File: config.mk
export PLATFORM = ihp-sg13g2
export DESIGN_NAME = mem_arb
export DESIGN_NICKNAME = d
export VERILOG_FILES = /design/src/rtl/mem_arb_pkg.sv /design/src/rtl/mem_arb_fbuf.sv /design/src/rtl/mem_arb.sv
export SDC_FILE = /design/constraint.sdc
export NUM_CORES = 1
export LEC_CHECK = 0
export ABC_AREA = 1
export BUFFER_PORTS_ARGS = -buffer_cell sg13g2_buf_4
export CAP_MARGIN = 20
export CORE_UTILIZATION = 45
export CTS_CLUSTER_SIZE = 8
export DETAILED_ROUTE_END_ITERATION = 10
export GPL_ROUTABILITY_DRIVEN = 0
export PLACE_DENSITY = 0.73
export SLEW_MARGIN = 20
export SYNTH_ARGS = -nofsm -noshare
export SYNTH_HDL_FRONTEND = slang
export SYNTH_SLANG_ARGS = --single-unit
File: constraint.sdc
create_clock -name clk -period 1.9 [get_ports clk]
set_clock_uncertainty 0.05 [all_clocks]
set_input_delay 0.285 -clock clk [delete_from_list [all_inputs] [get_ports clk]]
set_output_delay 0.285 -clock clk [all_outputs]
set_load 0.01 [all_outputs]
File: src/rtl/mem_arb_pkg.sv
// mem_arb_pkg: shared definitions for the unified I/D RAM arbiter.
//   state_t       : arbiter FSM encoding (ST_IDLE, ST_DM, ST_IF)
//   DEF_ADDR_W    : default byte-address width
//   DEF_DATA_W    : default word width
//   word_aligned(): true when the two address LSBs are zero
package mem_arb_pkg;

  localparam int DEF_ADDR_W = 32;
  localparam int DEF_DATA_W = 32;

  typedef enum logic [1:0] {
    ST_IDLE = 2'd0,
    ST_DM   = 2'd1,
    ST_IF   = 2'd2
  } state_t;

  function automatic logic word_aligned(input logic [1:0] lsb);
    return (lsb == 2'b00);
  endfunction

endpackage

File: src/rtl/mem_arb_fbuf.sv
// mem_arb_fbuf: one-entry fetch buffer (valid, word tag, data).
// Only instantiated when MEM_ARB_FETCH_BUF_EN is defined.
// Ports:
//   clk, rst_n        clock, async active-low reset (clears valid)
//   fill              write fill_tag/fill_data and set valid
//   fill_tag/data     word address and instruction of a completed fetch
//   inv               store grant; clears valid when inv_tag matches
//   inv_tag           word address of the granted store
//   lookup_tag        word address of the pending fetch
//   hit, hit_data     lookup result (combinational)
module mem_arb_fbuf #(
  parameter int ADDR_W = 32,
  parameter int DATA_W = 32
) (
  input  logic              clk,
  input  logic              rst_n,
  input  logic              fill,
  input  logic [ADDR_W-3:0] fill_tag,
  input  logic [DATA_W-1:0] fill_data,
  input  logic              inv,
  input  logic [ADDR_W-3:0] inv_tag,
  input  logic [ADDR_W-3:0] lookup_tag,
  output logic              hit,
  output logic [DATA_W-1:0] hit_data
);

  logic              valid;
  logic [ADDR_W-3:0] tag;
  logic [DATA_W-1:0] data;

  // fill and inv never coincide: fills happen in IF_ACC, stores are granted in IDLE
  always_ff @(posedge clk or negedge rst_n) begin
    if (!rst_n) begin
      valid <= 1'b0;
      tag   <= '0;
      data  <= '0;
    end else if (fill) begin
      valid <= 1'b1;
      tag   <= fill_tag;
      data  <= fill_data;
    end else if (inv && (inv_tag == tag)) begin
      valid <= 1'b0;
    end
  end

  assign hit      = valid && (tag == lookup_tag);
  assign hit_data = data;

endmodule

File: src/rtl/mem_arb.sv
// mem_arb: arbiter/sequencer for the single-ported unified I/D RAM.
// Grants IF (fetch) and MEM (load/store) requests one at a time, data first,
// and drives the RAM through a registered req/ack handshake.
// Optional feature: define MEM_ARB_FETCH_BUF_EN to add a one-entry fetch buffer.
// Ports:
//   clk, rst_n                      clock, async active-low reset
//   if_req/if_addr                  fetch request and PC
//   if_rdata/if_ready               fetched word, one-cycle completion pulse
//   dm_req/dm_we/dm_addr/dm_wdata   data request (load/store)
//   dm_rdata/dm_ready/dm_err        load data, completion pulse, misaligned flag
//   mem_req/mem_we/mem_addr/mem_wdata  registered RAM request
//   mem_rdata/mem_ack               RAM read data and one-cycle completion
//   stall_if_req/stall_mem_req      per-stage stall requests to the hazard unit
module mem_arb
  import mem_arb_pkg::*;
#(
  parameter int ADDR_W = DEF_ADDR_W,
  parameter int DATA_W = DEF_DATA_W
) (
  input  logic              clk,
  input  logic              rst_n,
  input  logic              if_req,
  input  logic [ADDR_W-1:0] if_addr,
  output logic [DATA_W-1:0] if_rdata,
  output logic              if_ready,
  input  logic              dm_req,
  input  logic              dm_we,
  input  logic [ADDR_W-1:0] dm_addr,
  input  logic [DATA_W-1:0] dm_wdata,
  output logic [DATA_W-1:0] dm_rdata,
  output logic              dm_ready,
  output logic              dm_err,
  output logic              mem_req,
  output logic              mem_we,
  output logic [ADDR_W-1:0] mem_addr,
  output logic [DATA_W-1:0] mem_wdata,
  input  logic [DATA_W-1:0] mem_rdata,
  input  logic              mem_ack,
  output logic              stall_if_req,
  output logic              stall_mem_req
);

  localparam logic [ADDR_W-1:0] WORD_MASK = {{(ADDR_W-2){1'b1}}, 2'b00};

  state_t            state;
  logic              discard;
  logic              fetch_moved;
  logic              fb_hit;
  logic [DATA_W-1:0] fb_data;

  // A requester keeps its request up during its ready cycle; masking with
  // ready keeps that stale request from being granted a second time.
  assign stall_if_req  = if_req & ~if_ready;
  assign stall_mem_req = dm_req & ~dm_ready;

  // Fetch was flushed or redirected while its RAM access is outstanding.
  assign fetch_moved = ~if_req | ((if_addr & WORD_MASK) != mem_addr);

`ifdef MEM_ARB_FETCH_BUF_EN
  logic fb_fill;
  logic fb_inv;

  assign fb_fill = (state == ST_IF) & mem_ack & ~discard & ~fetch_moved;
  assign fb_inv  = (state == ST_IDLE) & stall_mem_req & dm_we &
                   word_aligned(dm_addr[1:0]);

  mem_arb_fbuf #(
    .ADDR_W (ADDR_W),
    .DATA_W (DATA_W)
  ) u_fbuf (
    .clk        (clk),
    .rst_n      (rst_n),
    .fill       (fb_fill),
    .fill_tag   (mem_addr[ADDR_W-1:2]),
    .fill_data  (mem_rdata),
    .inv        (fb_inv),
    .inv_tag    (dm_addr[ADDR_W-1:2]),
    .lookup_tag (if_addr[ADDR_W-1:2]),
    .hit        (fb_hit),
    .hit_data   (fb_data)
  );
`else
  assign fb_hit  = 1'b0;
  assign fb_data = '0;
`endif

  always_ff @(posedge clk or negedge rst_n) begin
    if (!rst_n) begin
      state     <= ST_IDLE;
      mem_req   <= 1'b0;
      mem_we    <= 1'b0;
      mem_addr  <= '0;
      mem_wdata <= '0;
      if_ready  <= 1'b0;
      dm_ready  <= 1'b0;
      dm_err    <= 1'b0;
      if_rdata  <= '0;
      dm_rdata  <= '0;
      discard   <= 1'b0;
    end else begin
      if_ready <= 1'b0;
      dm_ready <= 1'b0;
      dm_err   <= 1'b0;
      case (state)
        ST_IDLE: begin
          if (stall_mem_req) begin
            if (!word_aligned(dm_addr[1:0])) begin
              // misaligned: answer with an error, never touch the RAM
              dm_ready <= 1'b1;
              dm_err   <= 1'b1;
            end else begin
              mem_req   <= 1'b1;
              mem_we    <= dm_we;
              mem_addr  <= dm_addr;
              mem_wdata <= dm_wdata;
              state     <= ST_DM;
            end
          end else if (stall_if_req) begin
            if (fb_hit) begin
              if_ready <= 1'b1;
              if_rdata <= fb_data;
            end else begin
              mem_req  <= 1'b1;
              mem_we   <= 1'b0;
              mem_addr <= if_addr & WORD_MASK;
              state    <= ST_IF;
            end
          end
        end
        ST_DM: begin
          if (mem_ack) begin
            mem_req  <= 1'b0;
            dm_rdata <= mem_rdata;
            dm_ready <= 1'b1;
            state    <= ST_IDLE;
          end
        end
        ST_IF: begin
          if (fetch_moved) discard <= 1'b1;
          if (mem_ack) begin
            // the RAM access always runs to completion; a flushed fetch
            // just swallows its data
            mem_req <= 1'b0;
            state   <= ST_IDLE;
            discard <= 1'b0;
            if (!discard && !fetch_moved) begin
              if_rdata <= mem_rdata;
              if_ready <= 1'b1;
            end
          end
        end
        default: state <= ST_IDLE;
      endcase
    end
  end

endmodule

# Word-level counts from Yosys, hierarchy flattened

Cells that the tools add are included.

Equality and inequality tests: 7
Muxes and demuxes: 26
Bitwise gates (word level): 6
Reductions and logical operators: 16

Operator list:

| operator                                             | count |
|---|---|
| 2-to-1 mux 32 bit                                    | 3 |
| != test 32 bit                                       | 1 |
| 2-to-1 mux 1 bit                                     | 16 |
| AND reduction 3 bit                                  | 4 |
| 2-to-1 mux 2 bit                                     | 4 |
| != test 3 bit (second input constant)                | 2 |
| nonzero test 2 bit                                   | 3 |
| logical NOT 2 bit                                    | 2 |
| != test 2 x 1 -> 1 bit (second input constant)       | 2 |
| one-hot mux 1 bit (2 select lines)                   | 2 |
| one-hot mux 2 bit (2 select lines)                   | 1 |
| AND reduction 2 bit                                  | 2 |
| AND reduction 4 bit                                  | 1 |
| NOT 1 bit                                            | 3 |
| AND 1 bit                                            | 2 |
| equality test 2 x 1 -> 1 bit (second input constant) | 1 |
| equality test 2 bit (second input constant)          | 1 |
| logical NOT 1 bit                                    | 2 |
| OR reduction 2 bit                                   | 1 |
| logical AND 1 bit                                    | 1 |
| OR 1 bit                                             | 1 |

Register bits: 136
Input bits: 134
Logic and storage cells: 66

# Depth between registers and ports, before layout

Gate-level depths: netlist of the first run.

Word-level depth: 7
Mapped depth: 13
Depth with buffers taken out: 11

# Worst setup path before layout of the first run

Ideal clock, no wire load.

Path type: in2reg
Start: input port if_addr[10]
End: register if_rdata[10]
Setup time: 115 ps
Data arrival time: 1014 ps
Data required time: 1735 ps
Path slack: 720 ps
Stages on the path: 11
Path buffers: 2
Cells stage by stage: xnor2_1 -> nand2_2 -> nor2_2 -> nand2_2 -> nor2_2 -> nand2_1 -> nor2b_2 -> buf_8 -> buf_16 -> nand2_2 -> nand2_2

Cells in the longest elaborated chain, start to end: 5

Ends and longest elaborated chain:

| what                                 | line           | text |
|---|---|---|
| from (decl)                          | mem_arb.sv:23  | `input logic [ADDR_W-1:0] if_addr,` |
| != test 32 bit                       | mem_arb.sv:57  | `assign fetch_moved = ~if_req \| ((if_addr & WORD_MASK) != mem_addr);` |
| OR 1 bit                             | mem_arb.sv:57  |  |
| logical NOT 1 bit                    | mem_arb.sv:146 | `if (!discard && !fetch_moved) begin` |
| logical AND 1 bit                    | mem_arb.sv:146 |  |
| AND reduction 3 bit (no source line) | --             |  |
| to (signal assigned)                 | mem_arb.sv:121 | `if_rdata <= fb_data;` |
| to (signal assigned)                 | mem_arb.sv:147 | `if_rdata <= mem_rdata;` |
| to (decl)                            | mem_arb.sv:24  | `output logic [DATA_W-1:0] if_rdata,` |

Every way passes these cells.
A chain may end at the register's enable or synchronous reset.

# Worst setup path after layout of the first run

Start: register mem_addr[29]
End: register if_rdata[8]

Cells in the longest elaborated chain, start to end: 5

Ends and longest elaborated chain:

| what                                 | line           | text |
|---|---|---|
| from (decl)                          | mem_arb.sv:35  | `output logic [ADDR_W-1:0] mem_addr,` |
| from (signal assigned)               | mem_arb.sv:114 | `mem_addr <= dm_addr;` |
| from (signal assigned)               | mem_arb.sv:125 | `mem_addr <= if_addr & WORD_MASK;` |
| != test 32 bit                       | mem_arb.sv:57  |  |
| OR 1 bit                             | mem_arb.sv:57  |  |
| logical NOT 1 bit                    | mem_arb.sv:146 |  |
| logical AND 1 bit                    | mem_arb.sv:146 |  |
| AND reduction 3 bit (no source line) | --             |  |

Every way passes these cells.

==> results of run 1 <==
final cells by class:
cell class                      count  area [sq um]  area share
Clock inverter                      8          43.5     0.00253
Clock buffer                       49          1500      0.0872
Multi-Input combinational cell    415          4550       0.264
Timing Repair Buffer              338          4400       0.255
Inverter                           14          81.6     0.00473
Sequential cell                   136          6660       0.386
registers in the layout, summed over array words and instances, names as in the netlist:
| signal | count |
|---|---|
| dm_rdata | 32 |
| if_rdata | 32 |
| mem_addr | 32 |
| mem_wdata | 32 |
| state | 2 |
| discard | 1 |
| dm_err | 1 |
| dm_ready | 1 |
| if_ready | 1 |
| mem_req | 1 |
| mem_we | 1 |
per-layer routing:
metal	vias to the layer above	track usage	wire (um)
Metal3	66	0.151	12200
Metal2	2409	0.247	15400
Metal4	0	0.00194	572
Metal5	-	0	0
Metal1	2783	-	-
kinds of logic after synthesis:
family          synth area share
buf+inv                   0.0500
flops                      0.565
xor+xnor                  0.0332
simple gates               0.202
mux                       0.0999
compound gates            0.0507
placed cells by master (no fill, tap or decap):
cell type        n
a21oi_1          6
buf_1           65
buf_16          16
buf_2            6
buf_4          266
buf_8           33
dfrbpq_1       136
dlygate4sd3_1    1
inv_1           19
inv_2            3
mux2_1          65
nand2_1         66
nand2_2         99
nand2b_1        27
nand3_1          6
nand3b_1         1
nand4_1          8
nor2_1          33
nor2_2          10
nor2b_1          3
nor2b_2          3
nor3_1           1
o21ai_1         60
xnor2_1         27
metrics by stage:
stage	setup slack, ns	power, mW	instance area (sq um)	utilization
floorplan	0.720	6.88	11800	-
global placement	0.262	8.64	15700	0.612
detailed placement	0.230	8.71	15700	0.612
CTS	0.376	12.3	17200	0.673
global route	0.231	12.7	17200	0.673
finish	0.390	12.2	17200	0.673
power by group:
part,internal (mW),total (mW),switching [mW]
Combinational,1.70,2.94,1.25
Clock,2.50,3.55,1.04
Sequential,5.26,5.73,0.468
Yosys cell counts (all sizes together):
| cell type | instances | area share |
|---|---|---|
| nand2 | 165 | 0.13 |
| dfrbpq | 136 | 0.56 |
| mux2 | 65 | 0.10 |
| o21ai | 60 | 0.046 |
| nor2 | 43 | 0.030 |
| buf | 30 | 0.043 |
| nand2b | 27 | 0.021 |
| xnor2 | 27 | 0.033 |
| inv | 14 | 0.0069 |
| nand4 | 8 | 0.0074 |
| a21oi | 6 | 0.0046 |
| nand3 | 6 | 0.0046 |
| nor2b | 6 | 0.0055 |
| nand3b | 1 | 0.0011 |
| nor3 | 1 | 0.00077 |
worst min path at each step:
stage                              end  slack (ns)
after floorplan                discard        0.22
after global placement     mem_addr[1]        0.23
after detailed placement   mem_addr[1]        0.23
after CTS                  if_rdata[3]       0.005
after global routing       if_rdata[1]       0.004
final                     if_rdata[22]        0.03
critical path, delay by kind of cell (launching register included):
family                    cells  cell delay, ns
and+or+nand+nor               7            0.52
buffers and inverters         2            0.40
xor gates and xnor gates      1            0.21
DFF                           1            0.20
what timing repair did:
action                                 in CTS  in global routing
hold buffers                                0                  1
endpoints found under the hold margin       0                  1
setup buffers                               0                  0
==> run_results.csv, run 1 <==
group,metric,value,unit
clock_network,htreeDepth,5,
timing,slew_headroom,0.898,
timing,worstMarginPinSlew,0.255,ns
timing,period_needed,1.51,ns
global_routing,grt_antenna_before_repair,0,
cells_and_area,instances_no_fill,960,
global_routing,grt_pass1_wl,42.7,mm
outcome,violations,"fanout limit",
timing,drv_fanout,1,
cells_and_area,n_antenna_cell,0,
global_routing,grt.total_usage,0.0974,
logic_synthesis,synth_seq_cells,136,
routing,via_per_inst,5.48,
placed_design,port_buffers,266,
cells_and_area,layout.nets,1088,
floorplanning,taps,0,
cells_and_area,fill_cells,1187,
logic_synthesis,synth_nets,729,
logic_synthesis,avgSynthCellArea,19.8,sq um
hold_path,holdCritStartpoint,"mem_rdata[22]",
critical_path,crit_start,"mem_addr[29]",
floorplanning,ios,269,
cells_and_area,syn2layout_area_growth,46.1,%
critical_path,r2r_slack,0.39,ns
global_routing,overflow,0,
critical_path,cp-end-kind,"flip-flop",
floorplanning,initial_utilization,0.461,
routing,drc_errors,0,
power,ir_worst_vdd,14.8,mV
clock_network,clkLatencyLatePin,0.37,ns
global_routing,grt_max_degree,17,
floorplanning,die_w,197,um
timing,fin_crit_sh,0.795,
logic_synthesis,syn-cell-area,11800,sq um
critical_path,endpoint,"if_rdata[8]",
logic_synthesis,synth-seq-area-share,0.565,
timing,final_hold_viol_count,0,
clock_network,numCtsBuffers,49,
critical_path,arrival,1.71,ns
logic_synthesis,synthCells,595,
flow_run,cap_violations,0,
floorplanning,dieHeight,197,um
routing,num_vias,5258,
hold_path,hold_depth,3,
timing,final.setup.tns,0,ns
clock_network,clockBufferDepth,3,
placed_design,dpl.cell_count,902,
floorplanning,rows,42,
routing,wl,28.1,mm
critical_path,crit_path_top_delay_cell,"buf_1",
power,p_per_area,709,nW/um^2
critical_path,reg2reg_depth,10,
critical_path,slowest_delay,0.22,ns
outcome,status,"finished with violations",
critical_path,path_cells,"xnor2_1, nand2_2, nor2_2, nand2_1, nor2_2, nand3_1, buf_1, buf_1, nand2_2, nand2_2",
critical_path,crit_fanout,8,
clock_network,clkTransAtPathRegs,0.03,ns
timing,rsz0062_at_grt,"false",
timing,finalMaxSlewViolations,0,
timing,setup_violations,0,
timing,fmax,0.662,GHz
critical_path,cp-start-kind,"flip-flop",
logic_synthesis,synthDistinctLibCells,23,
global_routing,first_global_vias,5802,
routing,first_pass_iters,4,
placed_design,place_hpwl,23.2,mm
logic_synthesis,ys_warn_count,1,
clock_network,numClockSinks,136,
timing,whs,0.0300,ns
cells_and_area,drive_above_1_share,0.454,
critical_path,crit_type,"reg2reg",
critical_path,required,2.10,ns
routing,ant_nets,0,
clock_network,cts_root_buf,"buf_8",
critical_path,rr_endpoint,"if_rdata[8]",
routing,first_iter_violations,226,
hold_path,holdCritPathClass,"in2reg",
floorplanning,coreArea,25600,sq um
critical_path,cpMostUsedCell,"nand2_2",
critical_path,worstReg2RegStart,"mem_addr[29]",
power,p_leak,695,nW
floorplanning,die_area,38800,sq um
clock_network,cts_resized,0,
routing,avgRoutedWirePerCell,29.3,um
clock_network,cts_tree,"done",
(Power assumes the default switching activity.)
==> run 2, diff against run 1 <==
==> constraint.sdc (replaced) <==
create_clock -name clk -period 1.5 [get_ports clk]
set_clock_uncertainty 0.05 [all_clocks]
set_input_delay 0.225 -clock clk [delete_from_list [all_inputs] [get_ports clk]]
set_output_delay 0.225 -clock clk [all_outputs]
set_load 0.01 [all_outputs]
==> run_results.csv, run 2 (synthesis results as in run 1) <==
group,metric,value,unit
outcome,status,"finished with violations",
outcome,violations,"fanout limit",
global_routing,grt_pass1_wl,45.9,mm
timing,fmax,0.716,GHz
clock_network,numCtsBuffers,49,
global_routing,overflow,0,
routing,top_layer_used,"Metal5",
floorplanning,dieHeight,197,um
floorplanning,taps,0,
floorplanning,die_w,197,um
floorplanning,ios,269,
critical_path,cp-start-kind,"flip-flop",
routing,first_iter_violations,287,
global_routing,grt.total_usage,0.106,
flow_run,cap_violations,0,
timing,worstMarginPinSlew,0.254,ns
power,ir_worst_vdd,15.5,mV
cells_and_area,syn2layout_area_growth,56.3,%
timing,drv_fanout,1,
global_routing,first_global_vias,6105,
power,p_per_area,855,nW/um^2
floorplanning,coreArea,25600,sq um
clock_network,clkTransAtPathRegs,0.03,ns
cells_and_area,final_cell_mix,"buf_4 (271), dfrbpq_1 (135), nand2_2 (99)",
routing,first_pass_iters,5,
clock_network,cts_root_buf,"buf_8",
clock_network,htreeDepth,5,
timing,whs,0.0263,ns
timing,period_needed,1.40,ns
clock_network,numClockSinks,136,
floorplanning,die_area,38800,sq um
cells_and_area,drive_above_1_share,0.436,
cells_and_area,n_antenna_cell,0,
cells_and_area,utilization,0.720,
routing,num_vias,5691,
power,p_total,15.8,mW
critical_path,cp-end-kind,"flip-flop",
clock_network,clockBufferDepth,3,
placed_design,port_buffers,266,
timing,setup_ws,0.104,ns
cells_and_area,mostFrequentLayoutCell,"buf_4",
critical_path,arrival,1.59,ns
clock_network,clkLatencyLatePin,0.37,ns
routing,wl,30.9,mm
routing,ant_nets,0,
timing,final_hold_viol_count,0,
routing,drc_errors,0,
routing,avgRoutedWirePerCell,29.8,um
power,p_leak,654,nW
timing,finalMaxSlewViolations,0,
global_routing,grt_antenna_before_repair,0,
clock_network,cts_tree,"done",
timing,setup_violations,0,
routing,drt-metal2-wl,17.3,mm
timing,fin_crit_sh,0.931,
placed_design,place_hpwl,23.1,mm
critical_path,crit_fanout,8,
routing,via_per_inst,5.49,
floorplanning,initial_utilization,0.461,
critical_path,required,1.70,ns
hold_path,holdCritPathClass,"in2reg",
cells_and_area,layout.nets,1164,
critical_path,crit_type,"reg2reg",
routing,dr_wl_metal3,12.7,mm
timing,slew_headroom,0.899,
global_routing,grt_max_degree,17,
floorplanning,rows,42,
timing,rsz0062_at_grt,"true",
routing,wl_metal4,855,um
placed_design,place_ws,0.0352,ns
[run 2: cell count changes in the layout (fill, tap and decap cells not counted)]
| cell | before | now |
|---|---|---|
| dfrbpq_1 | 136 | 135 |
| buf_1 | 65 | 62 |
| buf_4 | 266 | 271 |
| dlygate4sd3_1 | 1 | 65 |
| buf_2 | 6 | 15 |
| dfrbpq_2 | 0 | 1 |
| buf_8 | 33 | 34 |
[run 2: layout make-up]
class,count,area [sq um]
multi-input cells,415,4550
clock inverters,8,43.5
clock buffers,49,1500
repair buffers,414,5600
flip-flops and latches,136,6660
fillers,1076,7160
inverters,14,81.6
[run 2: per-layer routing]
metal   up-vias  global-route usage
Metal1     2939                   -
Metal2     2642               0.277
Metal3      108               0.155
Metal4        2             0.00469
Metal5        -                   0
[run 2: repair_timing]
action                                 4_1_cts  5_1_grt
gates resized for setup                      0        1
setup buffers                                0        1
setup endpoints to repair                    0        4
endpoints found under the hold margin       88        0
hold buffers                                65        0
[run 2: path summary, 6_finish.rpt]
kind / from / endpoint / slack (ns) / cells past startpoint
max: mem_addr[27] / if_rdata[25] / 0.10 / 11
min: dm_wdata[28] / mem_wdata[28] / 0.03 / 2
max reg2reg: mem_addr[27] / if_rdata[25] / 0.10 / 11
min reg2reg: mem_addr[1] / mem_addr[1] / 0.25 / 2
max in group asynchronous: rst_n / dm_rdata[2] / 0.89 / 3
min in group asynchronous: rst_n / mem_addr[26] / 0.14 / 2
[run 2: per-stage QoR]
stage | instance area (sq um) | setup TNS [ns] | cells
finish | 18400 | 0 | 1036
global route | 18400 | -0.100 | 1036
CTS | 18400 | 0 | 1035
detailed placement | 15800 | 0 | 913
global placement | 15800 | 0 | 913
floorplan | 11800 | 0 | 595
[run 2: critical path, cell delays in order, from the launching register on]
cell      delay (ns)
dfrbpq_1        0.20
xnor2_1         0.18
nand2_2         0.10
nor2_1          0.08
nand2_1         0.07
nor2_2          0.07
nand2_1         0.07
nor2b_2         0.08
buf_8           0.10
buf_2           0.15
nand2_2         0.08
nand2_2         0.04
[run 2: report_power, final]
group	internal, mW	switching, mW	total, mW
sequential	6.67	0.617	7.28
clock	3.17	1.35	4.53
combinational	2.29	1.66	3.95
total	12.1	3.63	15.8
==> run 3, diff against run 2 <==
--- a/config.mk
+++ b/config.mk
@@ -12,6 +12,7 @@
 export CTS_CLUSTER_SIZE = 8
 export DETAILED_ROUTE_END_ITERATION = 10
 export GPL_ROUTABILITY_DRIVEN = 0
+export MAX_ROUTING_LAYER = Metal4
 export PLACE_DENSITY = 0.73
 export SLEW_MARGIN = 20
 export SYNTH_ARGS = -nofsm -noshare
==> run_results.csv, run 3 (synthesis results as in run 1) <==
group,metric,value,unit
power,p_leak,653,nW
floorplanning,rows,42,
clock_network,htreeDepth,5,
critical_path,reg2reg_depth,11,
routing,num_vias,5732,
routing,via_per_inst,5.53,
cells_and_area,fill_cells,1074,
flow_run,cap_violations,0,
cells_and_area,syn2layout_area_growth,56.5,%
cells_and_area,multiInputGateArea,4550,sq um
clock_network,numCtsBuffers,49,
critical_path,crit_fanout,7,
critical_path,crit_path_top_delay_cell,"dfrbpq_1",
clock_network,clkTransAtPathRegs,0.03,ns
clock_network,clkLatencyLatePin,0.37,ns
critical_path,arrival,1.59,ns
global_routing,grt_max_degree,17,
critical_path,cpLargestDelayFamily,"simple AND/OR/NAND/NOR gates",
critical_path,r2r_slack,0.11,ns
routing,avgRoutedWirePerCell,29.9,um
global_routing,overflow,0,
cells_and_area,final_cell_mix,"buf_4 (271), dfrbpq_1 (135), nand2_2 (99)",
global_routing,grt.total_usage,0.146,
critical_path,path_cells,"xnor2_1, nand2_2, nor2_2, nand2_2, nor2_2, nand2_1, nor2b_2, buf_2, buf_2, nand2_2, nand2_2",
hold_path,holdCritPathClass,"in2reg",
timing,period_needed,1.39,ns
timing,fin_crit_sh,0.928,
timing,finalMaxSlewViolations,0,
critical_path,path_buf_inv,2,
floorplanning,die_area,38800,sq um
critical_path,rr_endpoint,"if_rdata[16]",
critical_path,slowest_delay,0.21,ns
cells_and_area,layout.nets,1165,
routing,ant_nets,0,
placed_design,place_hpwl,23.1,mm
timing,worstMarginPinSlew,0.255,ns
placed_design,place_area,15800,sq um
floorplanning,dieHeight,197,um
routing,drc_errors,0,
floorplanning,taps,0,
floorplanning,die_w,197,um
cells_and_area,n_antenna_cell,0,
timing,setup_ws,0.109,ns
outcome,violations,"fanout limit",
placed_design,port_buffers,266,
timing,final.setup.tns,0,ns
global_routing,first_global_vias,6163,
routing,first_iter_violations,272,
routing,wl,31.0,mm
timing,setup_violations,0,
critical_path,cp-end-kind,"flip-flop",
global_routing,grt_antenna_before_repair,0,
timing,drv_fanout,1,
critical_path,crit_type,"reg2reg",
hold_path,holdCritStartpoint,"dm_wdata[28]",
floorplanning,initial_utilization,0.461,
timing,final_hold_viol_count,0,
critical_path,required,1.70,ns
cells_and_area,fin_area,18500,sq um
clock_network,clockBufferDepth,3,
critical_path,cpMostUsedCell,"nand2_2",
cells_and_area,drive_above_1_share,0.436,
power,ir_worst_vdd,15.5,mV
critical_path,worstReg2RegStart,"mem_addr[11]",
clock_network,cts_root_buf,"buf_8",
timing,rsz0062_at_grt,"true",
outcome,status,"finished with violations",
critical_path,cp-start-kind,"flip-flop",
global_routing,grt_pass1_wl,46.0,mm
routing,first_pass_iters,4,
cells_and_area,mostFrequentLayoutCell,"buf_4",
cells_and_area,seq_area,6660,sq um
placed_design,place_ws,0.0352,ns
timing,slew_headroom,0.898,
hold_path,min_to,"mem_wdata[28]",
timing,fmax,0.719,GHz
clock_network,cts_tree,"done",
clock_network,numClockSinks,136,
power,p_per_area,854,nW/um^2
hold_path,hold_depth,2,
floorplanning,coreArea,25600,sq um
power,p_total,15.8,mW
floorplanning,ios,269,
run 3: changes by cell type in the layout (fill, tap and decap cells not counted), sizes merged:
cell	delta
dlygate4sd3	+1
run 3: worst max-delay path by stage:
stage,start,end,slack (ns),cells past startpoint
after CTS,mem_addr[11],if_rdata[16],0.11,11
after detailed placement,if_addr[27],if_rdata[16],0.04,12
after floorplan,if_addr[10],if_rdata[10],0.38,11
final,mem_addr[11],if_rdata[16],0.11,11
after global routing,mem_addr[27],if_rdata[17],-0.03,11
after global placement,if_addr[27],if_rdata[17],0.04,12
run 3: per-stage QoR:
stage | hold slack [ns] | utilization | instances
after global placement | 0.232 | 0.618 | 913
final | 0.0228 | 0.721 | 1037
after detailed placement | 0.238 | 0.618 | 913
after CTS | 0.00437 | 0.720 | 1035
after global routing | 0.00379 | 0.721 | 1037
after floorplan | 0.221 | - | 595
run 3: what timing repair did:
action,CTS,global route
hold buffers,65,1
gates resized for setup,0,1
setup endpoints to repair,0,4
setup buffers,0,1
hold endpoints to repair,88,1
run 3: layout make-up:
| type | count | share of cell area |
|---|---|---|
| timing repair buffer | 415 | 0.304 |
| inverter | 14 | 0.00442 |
| clock inverter | 8 | 0.00236 |
| multi-input combinational | 415 | 0.246 |
| sequential | 136 | 0.361 |
| clock buffer | 49 | 0.0815 |
run 3: worst register-to-register path, delay by kind of cell (launching register included):
family | cells | stage delay (ns)
xor+xnor | 1 | 0.19
buf+inv | 2 | 0.29
flops | 1 | 0.21
simple gates | 8 | 0.53
run 3: power by group:
part / switching, mW / total [mW] / internal, mW
combinational: 1.66 / 3.96 / 2.29
clock: 1.36 / 4.53 / 3.17
sequential: 0.618 / 7.29 / 6.67
run 3: routing by layer:
| layer | vias to the layer above | global-route usage | routed length [um] |
|---|---|---|---|
| Metal5 | - | - | 0 |
| Metal2 | 2666 | 0.277 | 17300 |
| Metal1 | 2939 | - | - |
| Metal3 | 127 | 0.155 | 12700 |
| Metal4 | 0 | 0.00549 | 1030 |
